[src/rtl/pmem_arbiter_pkg.sv]
// Shared LC-3b types used by the physical-memory arbiter.
//   lc3b_word    : 16-bit machine word / byte address
//   lc3b_c_line  : 128-bit cache line
//   arb_state_t  : arbiter FSM states
//   arb_owner_t  : which cache currently owns the memory port
package lc3b_types;

    typedef logic [15:0]  lc3b_word;
    typedef logic [127:0] lc3b_c_line;

    // Byte-offset bits within a 16-byte line.
    localparam int unsigned LINE_OFFSET_BITS = 4;

    typedef enum logic [1:0] {
        IDLE     = 2'd0,
        SERVE    = 2'd1,
        COMPLETE = 2'd2
    } arb_state_t;

    typedef enum logic {
        ARB_I = 1'b0,
        ARB_D = 1'b1
    } arb_owner_t;

endpackage

[src/rtl/pmem_arbiter_control.sv]
// Arbiter control: three-state FSM, round-robin last-grant tracking and the
// grant / load-enable decode used by the datapath in pmem_arbiter.
// Ports:
//   clk, reset           : clock, synchronous active-high reset
//   icache_req/dcache_req: client is requesting (read | write)
//   pmem_resp            : memory completion
//   state                : current FSM state
//   load_req             : capture the granted client's request this cycle
//   grant                : client selected by arbitration (valid with load_req)
//   load_line            : memory read data valid this cycle
module pmem_arbiter_control
    import lc3b_types::*;
(
    input  logic       clk,
    input  logic       reset,
    input  logic       icache_req,
    input  logic       dcache_req,
    input  logic       pmem_resp,
    output arb_state_t state,
    output logic       load_req,
    output arb_owner_t grant,
    output logic       load_line
);

    arb_state_t state_q, state_d;
    arb_owner_t last_grant_q;

    always_ff @(posedge clk) begin
        if (reset) begin
            state_q      <= IDLE;
            last_grant_q <= ARB_I;
        end else begin
            state_q <= state_d;
            if (load_req) begin
                last_grant_q <= grant;
            end
        end
    end

    always_comb begin
        state_d   = state_q;
        load_req  = 1'b0;
        load_line = 1'b0;
        grant     = ARB_I;

        // On conflict the client not granted last wins.
        if (icache_req && dcache_req) begin
            grant = (last_grant_q == ARB_I) ? ARB_D : ARB_I;
        end else if (dcache_req) begin
            grant = ARB_D;
        end

        unique case (state_q)
            IDLE: begin
                if (icache_req || dcache_req) begin
                    load_req = 1'b1;
                    state_d  = SERVE;
                end
            end
            SERVE: begin
                if (pmem_resp) begin
                    load_line = 1'b1;
                    state_d   = COMPLETE;
                end
            end
            COMPLETE: begin
                state_d = IDLE;
            end
            default: begin
                state_d = IDLE;
            end
        endcase
    end

    assign state = state_q;

endmodule

[src/rtl/pmem_arbiter.sv]
// Two-client (I-cache / D-cache) arbiter in front of the line-granular
// physical memory. Serialises accesses, holds the captured request on the
// memory port until pmem_resp, then pulses a one-cycle resp to the owner.
// Ports:
//   clk, reset                       : clock, synchronous active-high reset
//   icache_* / dcache_*              : client request strobes, address, wdata,
//                                      resp pulse and read line
//   pmem_read/pmem_write             : memory strobes
//   pmem_address                     : line-aligned address
//   pmem_wdata / pmem_rdata          : write / read line
//   pmem_resp                        : memory done
module pmem_arbiter
    import lc3b_types::*;
#(
    parameter int unsigned ADDR_WIDTH = 16,
    parameter int unsigned LINE_WIDTH = 128
) (
    input  logic                  clk,
    input  logic                  reset,

    input  logic                  icache_read,
    input  logic                  icache_write,
    input  logic [ADDR_WIDTH-1:0] icache_address,
    input  logic [LINE_WIDTH-1:0] icache_wdata,
    output logic                  icache_resp,
    output logic [LINE_WIDTH-1:0] icache_rdata,

    input  logic                  dcache_read,
    input  logic                  dcache_write,
    input  logic [ADDR_WIDTH-1:0] dcache_address,
    input  logic [LINE_WIDTH-1:0] dcache_wdata,
    output logic                  dcache_resp,
    output logic [LINE_WIDTH-1:0] dcache_rdata,

    output logic                  pmem_read,
    output logic                  pmem_write,
    output logic [ADDR_WIDTH-1:0] pmem_address,
    output logic [LINE_WIDTH-1:0] pmem_wdata,
    input  logic                  pmem_resp,
    input  logic [LINE_WIDTH-1:0] pmem_rdata
);

    localparam logic [ADDR_WIDTH-1:0] ADDR_MASK =
        {{(ADDR_WIDTH - LINE_OFFSET_BITS){1'b1}}, {LINE_OFFSET_BITS{1'b0}}};

    arb_state_t state;
    arb_owner_t grant;
    logic       load_req;
    logic       load_line;

    logic                  op_write_q;
    logic [ADDR_WIDTH-1:0] addr_q;
    logic [LINE_WIDTH-1:0] wdata_q;
    logic [LINE_WIDTH-1:0] line_q;
    arb_owner_t            owner_q;

    pmem_arbiter_control u_control (
        .clk        (clk),
        .reset      (reset),
        .icache_req (icache_read | icache_write),
        .dcache_req (dcache_read | dcache_write),
        .pmem_resp  (pmem_resp),
        .state      (state),
        .load_req   (load_req),
        .grant      (grant),
        .load_line  (load_line)
    );

    always_ff @(posedge clk) begin
        if (reset) begin
            op_write_q <= 1'b0;
            addr_q     <= '0;
            wdata_q    <= '0;
            line_q     <= '0;
            owner_q    <= ARB_I;
        end else begin
            if (load_req) begin
                owner_q <= grant;
                // Write wins when a client raises both strobes.
                if (grant == ARB_D) begin
                    op_write_q <= dcache_write;
                    addr_q     <= dcache_address & ADDR_MASK;
                    wdata_q    <= dcache_wdata;
                end else begin
                    op_write_q <= icache_write;
                    addr_q     <= icache_address & ADDR_MASK;
                    wdata_q    <= icache_wdata;
                end
            end
            if (load_line && !op_write_q) begin
                line_q <= pmem_rdata;
            end
        end
    end

    always_comb begin
        pmem_read    = (state == SERVE) && !op_write_q;
        pmem_write   = (state == SERVE) && op_write_q;
        pmem_address = addr_q;
        pmem_wdata   = wdata_q;
        icache_resp  = (state == COMPLETE) && (owner_q == ARB_I);
        dcache_resp  = (state == COMPLETE) && (owner_q == ARB_D);
        // Both clients see the shared line; each qualifies it with its own resp.
        icache_rdata = line_q;
        dcache_rdata = line_q;
    end

endmodule

[config.mk]
export PLATFORM = asap7
export DESIGN_NAME = pmem_arbiter
export DESIGN_NICKNAME = d
export VERILOG_FILES = /design/src/rtl/pmem_arbiter_pkg.sv /design/src/rtl/pmem_arbiter_control.sv /design/src/rtl/pmem_arbiter.sv
export SDC_FILE = /design/constraint.sdc
export NUM_CORES = 1
export LEC_CHECK = 0
export BUFFER_PORTS_ARGS = -buffer_cell BUFx3_ASAP7_75t_R
export CAP_MARGIN = 20
export CORE_AREA = 1 1 27.3 27.5
export CORNER = TC
export CTS_CLUSTER_DIAMETER = 20
export DETAILED_ROUTE_END_ITERATION = 10
export DIE_AREA = 0 0 28.3 28.5
export PLACE_DENSITY = 0.59
export SYNTH_ARGS = -nofsm -noshare
export SYNTH_HDL_FRONTEND = slang
export SYNTH_SLANG_ARGS = --single-unit
[constraint.sdc]
# times in ps, capacitances in fF
create_clock -name clk -period 405 [get_ports clk]
set_input_delay 81 -clock clk [delete_from_list [all_inputs] [get_ports clk]]
set_output_delay 81 -clock clk [all_outputs]
set_load 0.5 [all_outputs]
## Word level (Yosys, flattened, before mapping)

Cells that the tools add are included.

- Output and inout bits: 404
- Logic and storage cells: 36
- Input bits: 423
- Bits in registers: 276

- Reduce and logical (&&, ||, !) cells: 10
- Equal/unequal tests: 4
- Multiplexer cells: 13
- Bitwise operators: 3

Operators by type and width:

| cell | number |
|---|---|
| $mux W128 | 1 |
| $mux W16 | 1 |
| $mux W1 | 8 |
| $logic_and A1 B1 Y1 | 6 |
| $mux W2 | 2 |
| $pmux W2 S2 | 1 |
| $eq A2 B1 Y1 const B | 1 |
| $eq A2 B2 Y1 const B | 1 |
| $logic_not A2 Y1 | 1 |
| $ne A2 B1 Y1 const B | 1 |
| $ne A2 B2 Y1 const B | 1 |
| $or A1 B1 Y1 | 2 |
| $reduce_and A2 Y1 | 1 |
| $logic_not A1 Y1 | 1 |
| $logic_or A1 B1 Y1 | 1 |
| $not A1 Y1 | 1 |

## Longest topological paths before layout

Gate-level depths: netlist of the first run.

- Depth in word-level cells: 4
- Gate-level depth with buffers: 7
- Depth with buffers taken out: 4

## Cells and area by module

A second synthesis of the first run with hierarchy kept.

- Cells, all modules: 1,644
- Area, all modules: 201.262 µm²

Modules (own cells, without submodules):

| module | seq. area each (µm²) | instances | area each (µm²) | cells an instance |
|---|---|---|---|---|
| pmem_arbiter | 78.732 | 1 | 198.973 | 1,626 |
| pmem_arbiter_control | 0.875 | 1 | 2.289 | 18 |

## Worst setup path before layout of the first run

OpenSTA, ideal clock, no wires.

- Path type: in2reg
- From: input port dcache_read
- To: register addr_q[14], in the netlist pmem_address[14]
- Buffers on the path: 2
- Arrival time: 253.3 ps
- Library setup time: 20.1 ps
- Stages: 6
- Required time: 384.9 ps
- Slack: 131.6 ps
- Cell sequence: OR4x1 > NAND3x2 > BUFx3 > BUFx3 > AO21x1 > OA211x2

- Word-level cells in the longest chain between the ends: 4
- Elaborated cells on any way between the ends: 8
- Classes of those cells: 5 x mux; 1 x bitwise; 2 x reduce/logical

Ends and longest elaborated chain:

| item | RTL line | text |
|---|---|---|
| from (decl) | pmem_arbiter.sv:28 | `input logic dcache_read,` |
| $or A1 B1 Y1 (*) | pmem_arbiter.sv:61 | `.dcache_req (dcache_read \| dcache_write),` |
| $mux W1 (tied with other cells) | pmem_arbiter_control.sv:49 | `end else if (dcache_req) begin` |
| $mux W1, on equally long branches | pmem_arbiter_control.sv:47, pmem_arbiter_control.sv:55 |  |
| $mux W16 / $mux W1 (equally long branches) | pmem_arbiter.sv:80, pmem_arbiter_control.sv:53 |  |
| to (signal assigned) | pmem_arbiter.sv:82 | `addr_q <= dcache_address & ADDR_MASK;` |
| to (signal assigned) | pmem_arbiter.sv:86 | `addr_q <= icache_address & ADDR_MASK;` |
| to (decl) | pmem_arbiter.sv:52 | `logic [ADDR_WIDTH-1:0] addr_q;` |

Mark *: on every way between the ends. The rest lies on a longest branch, timed or not.
A chain may end at the register's enable or synchronous reset.

## Final worst setup path of the first run

- From: register u_control.state_q[0], in the netlist u_control.state[0]
- To: register addr_q[15], in the netlist pmem_address[15]

- Word-level cells in the longest chain between the ends: 2

Ends and longest elaborated chain:

| item | RTL line | text |
|---|---|---|
| from (decl) | pmem_arbiter_control.sv:25 | `arb_state_t state_q, state_d;` |
| from (signal assigned) | pmem_arbiter_control.sv:33 | `state_q <= state_d;` |
| $logic_not A2 Y1 | pmem_arbiter_control.sv:53 | `unique case (state_q)` |
| $mux W1 | pmem_arbiter_control.sv:53 |  |

Every way passes these cells.

==> out/qor.txt, run 1 <==
power consumption = 2.33 mW
Die Span Y = 28.5 um
DR vias/cell = 6.47
FF+latch count, synth = 272
Final period util = 82.4%
DP Wirelength = 5.22 mm
clock slew at reported path FFs = 17 ps
M2 Routed Length = 2.12 mm
Crit. path cell count = 4
GRT Total Usage = 9.20%
diodes inserted = 0
starting density of the core = 27.9%
area leader, netlist = DFFHQNx1
max_cap viols = 0
FF/Latch Area = 79.3 um^2
post-synthesis cell count = 1634
M4 wire len = 1.26 mm
Synth top area share = 41.3%
setup tns final = 0 ps
R2R Path End = pmem_address[15]
CTS buffer count = 17
fin nets = 2675
Multi-input gate area = 81.3 um^2
DIE AREA = 807 um^2
vias in the first global route = 15600
Startpoint Class = flop
CORE AREA = 687 um^2
clock network latency to the later pin of the worst-skew pair = 86 ps
final setup fails = 0
crit-path cells = NAND3x2 -> BUFx24 -> AO21x1 -> OA211x2
Leakage = 264 nW
post-cts sizing count = 0
Crit path max-delay family = compound AO/OA/AOI/OAI gates
library cells used by synthesis = 21
R2R setup slack = 71 ps
hold slack = 8.12 ps
register share of total power = 42.3%
min Tclk post-route = 334 ps
P per Cell Area = 8880 nW/um^2
CTS max path bufs = 3
crit path kind = reg -> reg
min-delay worst type = in -> reg
endpoint type of the worst setup path = flop
Synth Cell Area = 192 um^2
Area growth, synth to finish = 36.9%
Port Buffers = 814
outcome = finished clean
Fmax achieved = 3.00 GHz
crit path to = pmem_address[15]
via count = 16200
clk_skew = 7.41 ps
cell internal pwr = 1.70 mW
Core Rows = 97
Buf+Inv Stages, Crit Path = 1
Synth Area per Inst = 0.117 um^2
first-pass GRT wire length = 9.35 mm
crit path DAT = 410 ps
synth top area cells = DFFHQNx1 (41%), OA211x2 (16%), NAND2x1 (12%), BUFx2 (7.9%), AO21x1 (6.4%)
Worst path slowest cell = DFFHQNx1
mean routed wirelength per cell = 2.59 um
fillcell total = 3275
DIE WIDTH = 28.3 um
drc violations = 0
part of the power in combinational logic = 29.7%
final hold vios = 0
yosys warns = 1
Iteration-0 DRC Markers = 367
CP max FO = 120
TritonCTS clock tree = built
CTS sink cnt = 272
largest net degree at the start of global routing = 121
Final ANT Viol Nets = 0
Max IR drop VDD = 4220 uV
Post-Route WL = 6.48 mm
CP startpoint = u_control.state[0]
total congestion overflow = 0
CP max stage delay = 78 ps
Psw = 636 uW
Least-Margin Pin Slew = 313 ps
H-tree depth = 1
# hold bufs at CTS = 0
WP data required = 482 ps
Slew Viols, Final = 0
worst reg2reg path startpoint = u_control.state[0]
Switching Fraction = 27.3%
Worst R2R Path Depth = 4
Seq/Total Area, Yosys = 41.3%
1st-pass router iterations = 4
Final GP Congestion = 0.578
post-CTS setup buffers = 0
RSZ-0062 raised after global routing = no
Relative slew margins = 2.12%
clock power share = 28.0%
M3 routed WL = 2.47 mm
Root Buffer = BUFx8
ratio of cells with drive above 1 in the final layout = 57.1%
IO Count = 827
## metal layers
layer  vias to the layer above  part of all wire [%]  track usage [%]
M7                           -                     0                0
M6                           0                     0                0
M5                           0                   9.6             5.27
M4                         383                    19             7.83
M3                        1295                    38             15.2
M2                        8212                    33             17.9
M1                        6312                     -                -
## flip-flops by register name, indices dropped and copies added, names as in the netlist
register and cells:
u_control.state 2, u_control.last_grant_q 1, dcache_rdata 128, pmem_wdata 128, pmem_address 12, op_write_q 1
## worst min path at each step
stage / from / end / slack (ps) / cells past startpoint
finish: reset / u_control.state[0] / 8 / 2
detailed placement: u_control.state[1] / u_control.state[1] / 74 / 1
CTS: reset / u_control.state[0] / 4 / 2
floorplan: u_control.state[1] / u_control.state[1] / 70 / 1
global route: reset / u_control.state[0] / 3 / 2
global placement: u_control.state[1] / u_control.state[1] / 73 / 1
## power by group through the flow
stage / Sequential [mW] / Combinational, mW / Clock, mW
CTS: 0.987 / 0.694 / 0.662
finish: 0.986 / 0.693 / 0.653
global route: 0.989 / 0.728 / 0.689
detailed placement: 1.01 / 0.692 / 0
global placement: 1.01 / 0.690 / 0
floorplan: 1.00 / 0.420 / 0
## area by class of cell
| cell class | instances | area share [%] |
|---|---|---|
| Multi-Input combinational cell | 836 | 31.0 |
| Sequential cell | 272 | 30.2 |
| Inverter | 274 | 4.58 |
| Clock buffer | 24 | 2.50 |
| Tie cell | 4 | 0.0666 |
| Timing Repair Buffer | 847 | 28.7 |
| Tap cell | 243 | 2.70 |
| Clock inverter | 5 | 0.289 |
## cell families after synthesis
| logic type | synth area share [%] |
|---|---|
| flip-flops | 41.3 |
| buffers and inverters | 16.2 |
| AO/OA/AOI/OAI | 23.1 |
| other | 0.0228 |
| AND/OR/NAND/NOR | 19.3 |
## Yosys cell counts (all sizes together)
cell	n
NOR2	1
NAND3	1
TIELO	1
AND4	1
OR3	1
OR4	2
AO21	141
BUF	251
INV	274
OA21	2
AND3	4
AND2	140
OR2	1
OAI21	1
NAND2	270
AOI21	1
OA211	270
DFFHQN	272
## placed cells by master, fill, tap and decap left out, types with 3 or more instances in the layout
master	instances
AND2x2	140
AND3x1	4
AO21x1	141
BUFx10	3
BUFx16f	14
BUFx24	4
BUFx3	836
BUFx6f	8
BUFx8	3
DFFHQNx1	272
INVx1	273
NAND2x1	270
OA211x2	270
TIELOx1	4
## per-stage QoR
step	setup slack, ps	instance area [um^2]	std cells	utilization, %
6_report	71.5	263	2505	38.2
5_1_grt	63.9	263	2505	38.2
4_1_cts	75.8	263	2505	38.2
3_5_place_dp	60.0	255	2476	37.1
3_3_place_gp	62.4	255	2476	37.1
2_1_floorplan	132	192	1637	-
No activity file was read; power rests on OpenSTA's default activity.
==> run 2: changes to the inputs <==
Settings changed: ABC_AREA set to 1, CORE_AREA 1 1 27.3 27.5 to 1 1 27.5 27.7, DIE_AREA 0 0 28.3 28.5 to 0 0 28.5 28.7, PLACE_DENSITY 0.59 to 0.66.
Clock period 405 ps to 315 ps, I/O delays scaled along.
==> out/qor.txt, run 2 <==
outcome = finished clean
CTS max path bufs = 3 (unchanged)
CP max FO = 32 (-73%)
fillcell total = 3378 (+3.1%)
max_cap viols = 0 (unchanged)
largest net degree at the start of global routing = 58 (-52%)
crit path to = pmem_wdata[71]
commonest non-fill, non-tap cell in the layout = BUFx3
Root Buffer = BUFx8
total congestion overflow = 0 (unchanged)
Post-synth ARST share = 0% (unchanged)
IO Count = 827 (unchanged)
DP Wirelength = 6.15 mm (+18%)
Final GP Congestion = 0.571 (-1.2%)
M2 Routed Length = 2.80 mm (+32%)
M4 wire len = 1.10 mm (-13%)
GRT Total Usage = 11.0% (+1.8 points)
Area growth, synth to finish = 38.3%
1st-pass router iterations = 4 (unchanged)
clock network latency to the later pin of the worst-skew pair = 89 ps (+3 ps)
setup tns final = 0 ps (unchanged)
Iteration-0 DRC Markers = 277 (-25%)
RSZ-0062 raised after global routing = no
Seq/Total Area, Yosys = 32.2% (-9.2 points)
library cells used by synthesis = 17 (-19%)
via count = 21500 (+32%)
fin nets = 3409 (+27%)
Port Buffers = 814 (unchanged)
min-delay worst type = in -> reg
area leader, netlist = DFFHQNx1
Final period util = 97.4% (+15 points)
Max IR drop VDD = 4350 uV (+3.2%)
Synth Cell Area = 246 um^2 (+28%)
FF+latch count, synth = 272 (unchanged)
Die Span Y = 28.7 um (+0.70%)
CTS sink cnt = 272 (unchanged)
synth top area cells = DFFHQNx1 (32%), AOI21x1 (19%), OAI21x1 (13%), NAND3x1 (8.4%), BUFx2 (7.8%)
R2R setup slack = 8 ps (-63 ps)
H-tree depth = 1 (unchanged)
DIE WIDTH = 28.5 um (+0.71%)
CTS buffer count = 18 (+1)
most frequent cells in the layout = BUFx3 (849), AOI21x1 (411), INVx1 (410)
Layout Utilization = 48.7% (+10 points)
crit path DAT = 382 ps (-28 ps)
Most used DFF post-synth = DFFHQNx1
ratio of cells with drive above 1 in the final layout = 40.4% (-17 points)
Synth Area per Inst = 0.118 um^2 (+0.32%)
worst reg2reg path startpoint = u_control.state[1]
R2R Path End = pmem_wdata[71]
synth cell count leaders = AOI21x1 (411), INVx1 (411), DFFHQNx1 (272)
diodes inserted = 0 (unchanged)
post-route setup slack = 8.19 ps (-63.3 ps)
Worst R2R Path Depth = 7 (+3)
TritonCTS clock tree = built
endpoint type of the worst setup path = flop
post-synthesis cell count = 2092 (+28%)
P per Cell Area = 9340 nW/um^2 (+5.1%)
Slew Viols, Final = 0 (unchanged)
final hold vios = 0 (unchanged)
vias in the first global route = 20200 (+29%)
Final ANT Viol Nets = 0 (unchanged)
starting density of the core = 35.2% (+7.3 points)
Synth top area share = 32.2% (-9.2 points)
CP startpoint = u_control.state[1]
Leakage = 317 nW (+20%)
Placement Setup Slack = 19.8 ps (-40.2 ps)
DR top layer = M5
power consumption = 3.18 mW (+36%)
Fmax achieved = 3.26 GHz (+8.7%)
Post-Route WL = 7.76 mm (+20%)
Core Rows = 98 (+1.0%)
DIE AREA = 818 um^2 (+1.4%)
DR vias/cell = 6.62 (+2.3%)
Least-Margin Pin Slew = 196 ps (-117 ps)
clk_skew = 7.44 ps (+0.0348 ps)
drc violations = 0 (unchanged)
mean routed wirelength per cell = 2.39 um (-7.5%)
crit path kind = reg -> reg
Relative slew margins = 38.8% (+37 points)
Startpoint Class = flop
clock slew at reported path FFs = 16 ps (about the same)
min Tclk post-route = 307 ps (-26.7 ps)
CORE AREA = 700 um^2 (+1.9%)
first-pass GRT wire length = 11.6 mm (+24%)
hold slack = 4.43 ps (-3.69 ps)
WP data required = 390 ps (-91 ps)
yosys warns = 1 (unchanged)
final setup fails = 0 (unchanged)
M3 routed WL = 3.45 mm (+40%)
number of cells on the worst hold path = 3 (+1)
==> run 2: critical path, stage by stage (launching register included) <==
cell and delay [ps]:
DFFHQNx2 74, NAND2x1 17, AOI21x1 32, BUFx6f 36, BUFx6f 46, OAI21x1 21
AOI21x1 16, BUFx2 20
==> run 2: through the flow <==
stage          cells  area (um^2)
2_1_floorplan   2095          246
3_3_place_gp    2933          313
3_5_place_dp    2933          313
4_1_cts         3224          339
5_1_grt         3243          341
6_report        3243          341
==> run 2: logic make-up (layout without fill, tap and decap cells) <==
logic type             count (synthesis)  after routing  synth area share [%]
AO/OA/AOI/OAI                        683            683                  32.3
other                                  1              4                0.0178
flip-flops                           272            272                  32.2
AND/OR/NAND/NOR                      424            424                  18.9
buffers and inverters                712           1614                  16.5
==> run 2: what timing repair did <==
action / CTS / global route
hold endpoints to repair: 233 / 18
hold buffers: 255 / 18
endpoints found under the setup margin: 2 / 4
cloned: 2 / 0
setup buffers: 3 / 1
gates resized for setup: 7 / 1
==> run 2: per-layer routing <==
| layer | global-route usage, % | vias to the layer above |
|---|---|---|
| M7 | 0 | - |
| M5 | 3.10 | 0 |
| M4 | 5.66 | 369 |
| M3 | 20.9 | 1635 |
| M2 | 24.6 | 11300 |
| M6 | 0 | 0 |
| M1 | - | 8170 |
==> run 2: where the power goes <==
group / switching [mW] / internal [mW]
Clock: 0.389 / 0.444
Combinational: 0.651 / 0.506
Sequential: 0.0274 / 1.16
==> run 2: cell type report <==
type	instances	area [um^2]	area share [%]
clock inverters	3	0.496	0.145
tie cells	4	0.175	0.0513
multi-input cells	1107	126	37.0
repair buffers	1165	102	29.9
flip-flops and latches	272	79.4	23.3
repair inverters	1	0.0875	0.0257
inverters	417	18.7	5.48
well taps	246	7.17	2.10
clock buffers	28	6.75	1.98
==> run 2: how the worst min path moves through the flow <==
stage / startpoint / to / slack [ps]
floorplan: dcache_rdata[0] / dcache_rdata[0] / 65
global placement: dcache_rdata[59] / dcache_rdata[59] / 66
detailed placement: dcache_rdata[100] / dcache_rdata[100] / 67
CTS: icache_address[6] / pmem_address[6] / 0.02
global route: pmem_rdata[54] / dcache_rdata[54] / 0.03
finish: pmem_rdata[88] / dcache_rdata[88] / 4
==> run 3: changes to the inputs <==
Settings changed: RECOVER_POWER set to 100.
==> out/qor.txt, run 3 (synthesis gave the netlist of run 2 again) <==
most frequent cells in the layout = BUFx2 (680), BUFx3 (449), AOI21x1 (411)
Final GP Congestion = 0.571 (unchanged)
R2R Path End = dcache_rdata[76]
Final ANT Viol Nets = 0 (unchanged)
IO Count = 827 (unchanged)
total congestion overflow = 0 (unchanged)
1st-pass router iterations = 4 (unchanged)
mean routed wirelength per cell = 2.39 um (about the same)
Port Buffers = 814 (unchanged)
clk_skew = 7.61 ps (+0.163 ps)
part of the power in combinational logic = 35.4% (-1.0 points)
cell internal pwr = 2.07 mW (-2.2%)
worst reg2reg path startpoint = op_write_q
drc violations = 0 (unchanged)
min Tclk post-route = 312 ps (+4.84 ps)
ratio of cells with drive above 1 in the final layout = 40.4% (unchanged)
Post-Route WL = 7.77 mm (about the same)
Core Rows = 98 (unchanged)
final setup fails = 0 (unchanged)
hold slack = 5.18 ps (+0.756 ps)
final hold vios = 0 (unchanged)
CORE AREA = 700 um^2 (unchanged)
DIE WIDTH = 28.5 um (unchanged)
R2R setup slack = 3 ps (-5 ps)
Startpoint Class = flop
Fmax achieved = 3.21 GHz (-1.6%)
CP max stage delay = 87 ps (+13 ps)
largest net degree at the start of global routing = 58 (unchanged)
Worst R2R Path Depth = 5 (-2)
crit path to = dcache_rdata[76]
crit-path cells = BUFx16f -> BUFx2 -> BUFx10 -> NAND3x1 -> AOI21x1
commonest non-fill, non-tap cell in the layout = BUFx2
Final period util = 98.9% (+1.5 points)
max_cap viols = 0 (unchanged)
Iteration-0 DRC Markers = 279 (+0.72%)
Die Span Y = 28.7 um (unchanged)
Leakage = 294 nW (-7.2%)
clock network latency to the later pin of the worst-skew pair = 89 ps (about the same)
Least-Margin Pin Slew = 199 ps (+2.60 ps)
vias in the first global route = 20200 (unchanged)
outcome = finished clean
CTS sink cnt = 272 (unchanged)
Relative slew margins = 38.0% (-0.81 points)
setup tns final = 0 ps (unchanged)
Switching Fraction = 34.0% (+0.43 points)
CTS buffer count = 18 (unchanged)
GRT Total Usage = 11.0% (unchanged)
CP startpoint = op_write_q
min-delay worst type = in -> reg
Worst path slowest cell = DFFHQNx3
DR vias/cell = 6.61 (-0.19%)
crit path kind = reg -> reg
crit path DAT = 388 ps (+6 ps)
TritonCTS clock tree = built
Area growth, synth to finish = 35.7%
endpoint type of the worst setup path = flop
via count = 21400 (-0.19%)
CP max FO = 32 (unchanged)
clock slew at reported path FFs = 16 ps (about the same)
Slew Viols, Final = 0 (unchanged)
Max IR drop VDD = 4290 uV (-1.4%)
P per Cell Area = 9370 nW/um^2 (+0.37%)
starting density of the core = 35.2% (unchanged)
register share of total power = 38.0% (+0.6 points)
diodes inserted = 0 (unchanged)
DIE AREA = 818 um^2 (unchanged)
Psw = 1.06 mW (-0.26%)
RSZ-0062 raised after global routing = no
first-pass GRT wire length = 11.6 mm (unchanged)
fin nets = 3409 (unchanged)
WP data required = 391 ps (about the same)
H-tree depth = 1 (unchanged)
DP Wirelength = 6.15 mm (unchanged)
clock power share = 26.6% (+0.4 points)
Root Buffer = BUFx8
fillcell total = 3672 (+8.7%)
CTS max path bufs = 3 (unchanged)
[run 3: cell types whose count changed in the layout (fill, tap and decap cells not counted)]
cell    previous run  this run
BUFx24             4         3
BUFx6f            35        32
BUFx2            276       680
BUFx3            849       449
[run 3: timing repair]
item                       CTS  global route
setup endpoints to repair    2             4
setup buffers                3             1
pin swaps                    0             0
gates resized for setup      7             1
gates cloned                 2             0
hold endpoints to repair   233            18
hold buffers               255            18
[run 3: area by class of cell]
| type | count | area, um^2 | share of cell area, % |
|---|---|---|---|
| Clock buffer | 28 | 6.75 | 2.02 |
| Clock inverter | 3 | 0.496 | 0.148 |
| Inverter | 417 | 18.7 | 5.58 |
| Multi-Input combinational cell | 1107 | 126 | 37.8 |
| Sequential cell | 272 | 79.4 | 23.7 |
| Tap cell | 246 | 7.17 | 2.15 |
| Tie cell | 4 | 0.175 | 0.0523 |
| Timing Repair Buffer | 1165 | 95.4 | 28.5 |
| Timing Repair inverter | 1 | 0.0875 | 0.0262 |
[run 3: worst max-delay path, delay by kind of cell (launching register included)]
kind	cells	cell delay (ps)
AND/OR/NAND/NOR	1	42
buffers and inverters	3	123
AO/OA/AOI/OAI	1	14
flip-flops	1	87
[run 3: metal layers]
| layer | vias up | global-route usage (%) | routed length [um] |
|---|---|---|---|
| M3 | 1653 | 20.9 | 3480 |
| M4 | 369 | 5.66 | 1090 |
| M2 | 11200 | 24.6 | 2820 |
| M6 | 0 | 0 | 0 |
| M7 | - | 0 | 0 |
| M5 | 0 | 3.10 | 376 |
| M1 | 8170 | - | - |
[run 3: per-stage QoR]
| step | cell area [um^2] | worst slack, ps | power (mW) | utilization (%) | std cells |
|---|---|---|---|---|---|
| global route | 334 | 0.535 | 3.23 | 47.8 | 3243 |
| floorplan | 246 | 69.7 | 1.92 | - | 2095 |
| global placement | 313 | 24.5 | 2.30 | 44.7 | 2933 |
| finish | 334 | 3.35 | 3.13 | 47.8 | 3243 |
| CTS | 339 | 0.326 | 3.20 | 48.5 | 3224 |
| detailed placement | 313 | 19.8 | 2.31 | 44.7 | 2933 |
[run 3: how the worst min path moves through the flow]
stage	start	end	slack, ps	depth (start not counted)
final	pmem_rdata[86]	dcache_rdata[86]	5	3
after global routing	pmem_rdata[54]	dcache_rdata[54]	0.03	3
after CTS	icache_address[6]	pmem_address[6]	0.02	5
after detailed placement	dcache_rdata[100]	dcache_rdata[100]	67	3
after global placement	dcache_rdata[59]	dcache_rdata[59]	66	3
after floorplan	dcache_rdata[0]	dcache_rdata[0]	65	3
[run 3: power by group through the flow]
stage	registers, mW	clock network [mW]	logic (mW)
floorplan	1.22	0	0.703
global placement	1.22	0	1.08
detailed placement	1.22	0	1.09
CTS	1.19	0.844	1.16
global route	1.19	0.875	1.16
finish	1.19	0.835	1.11
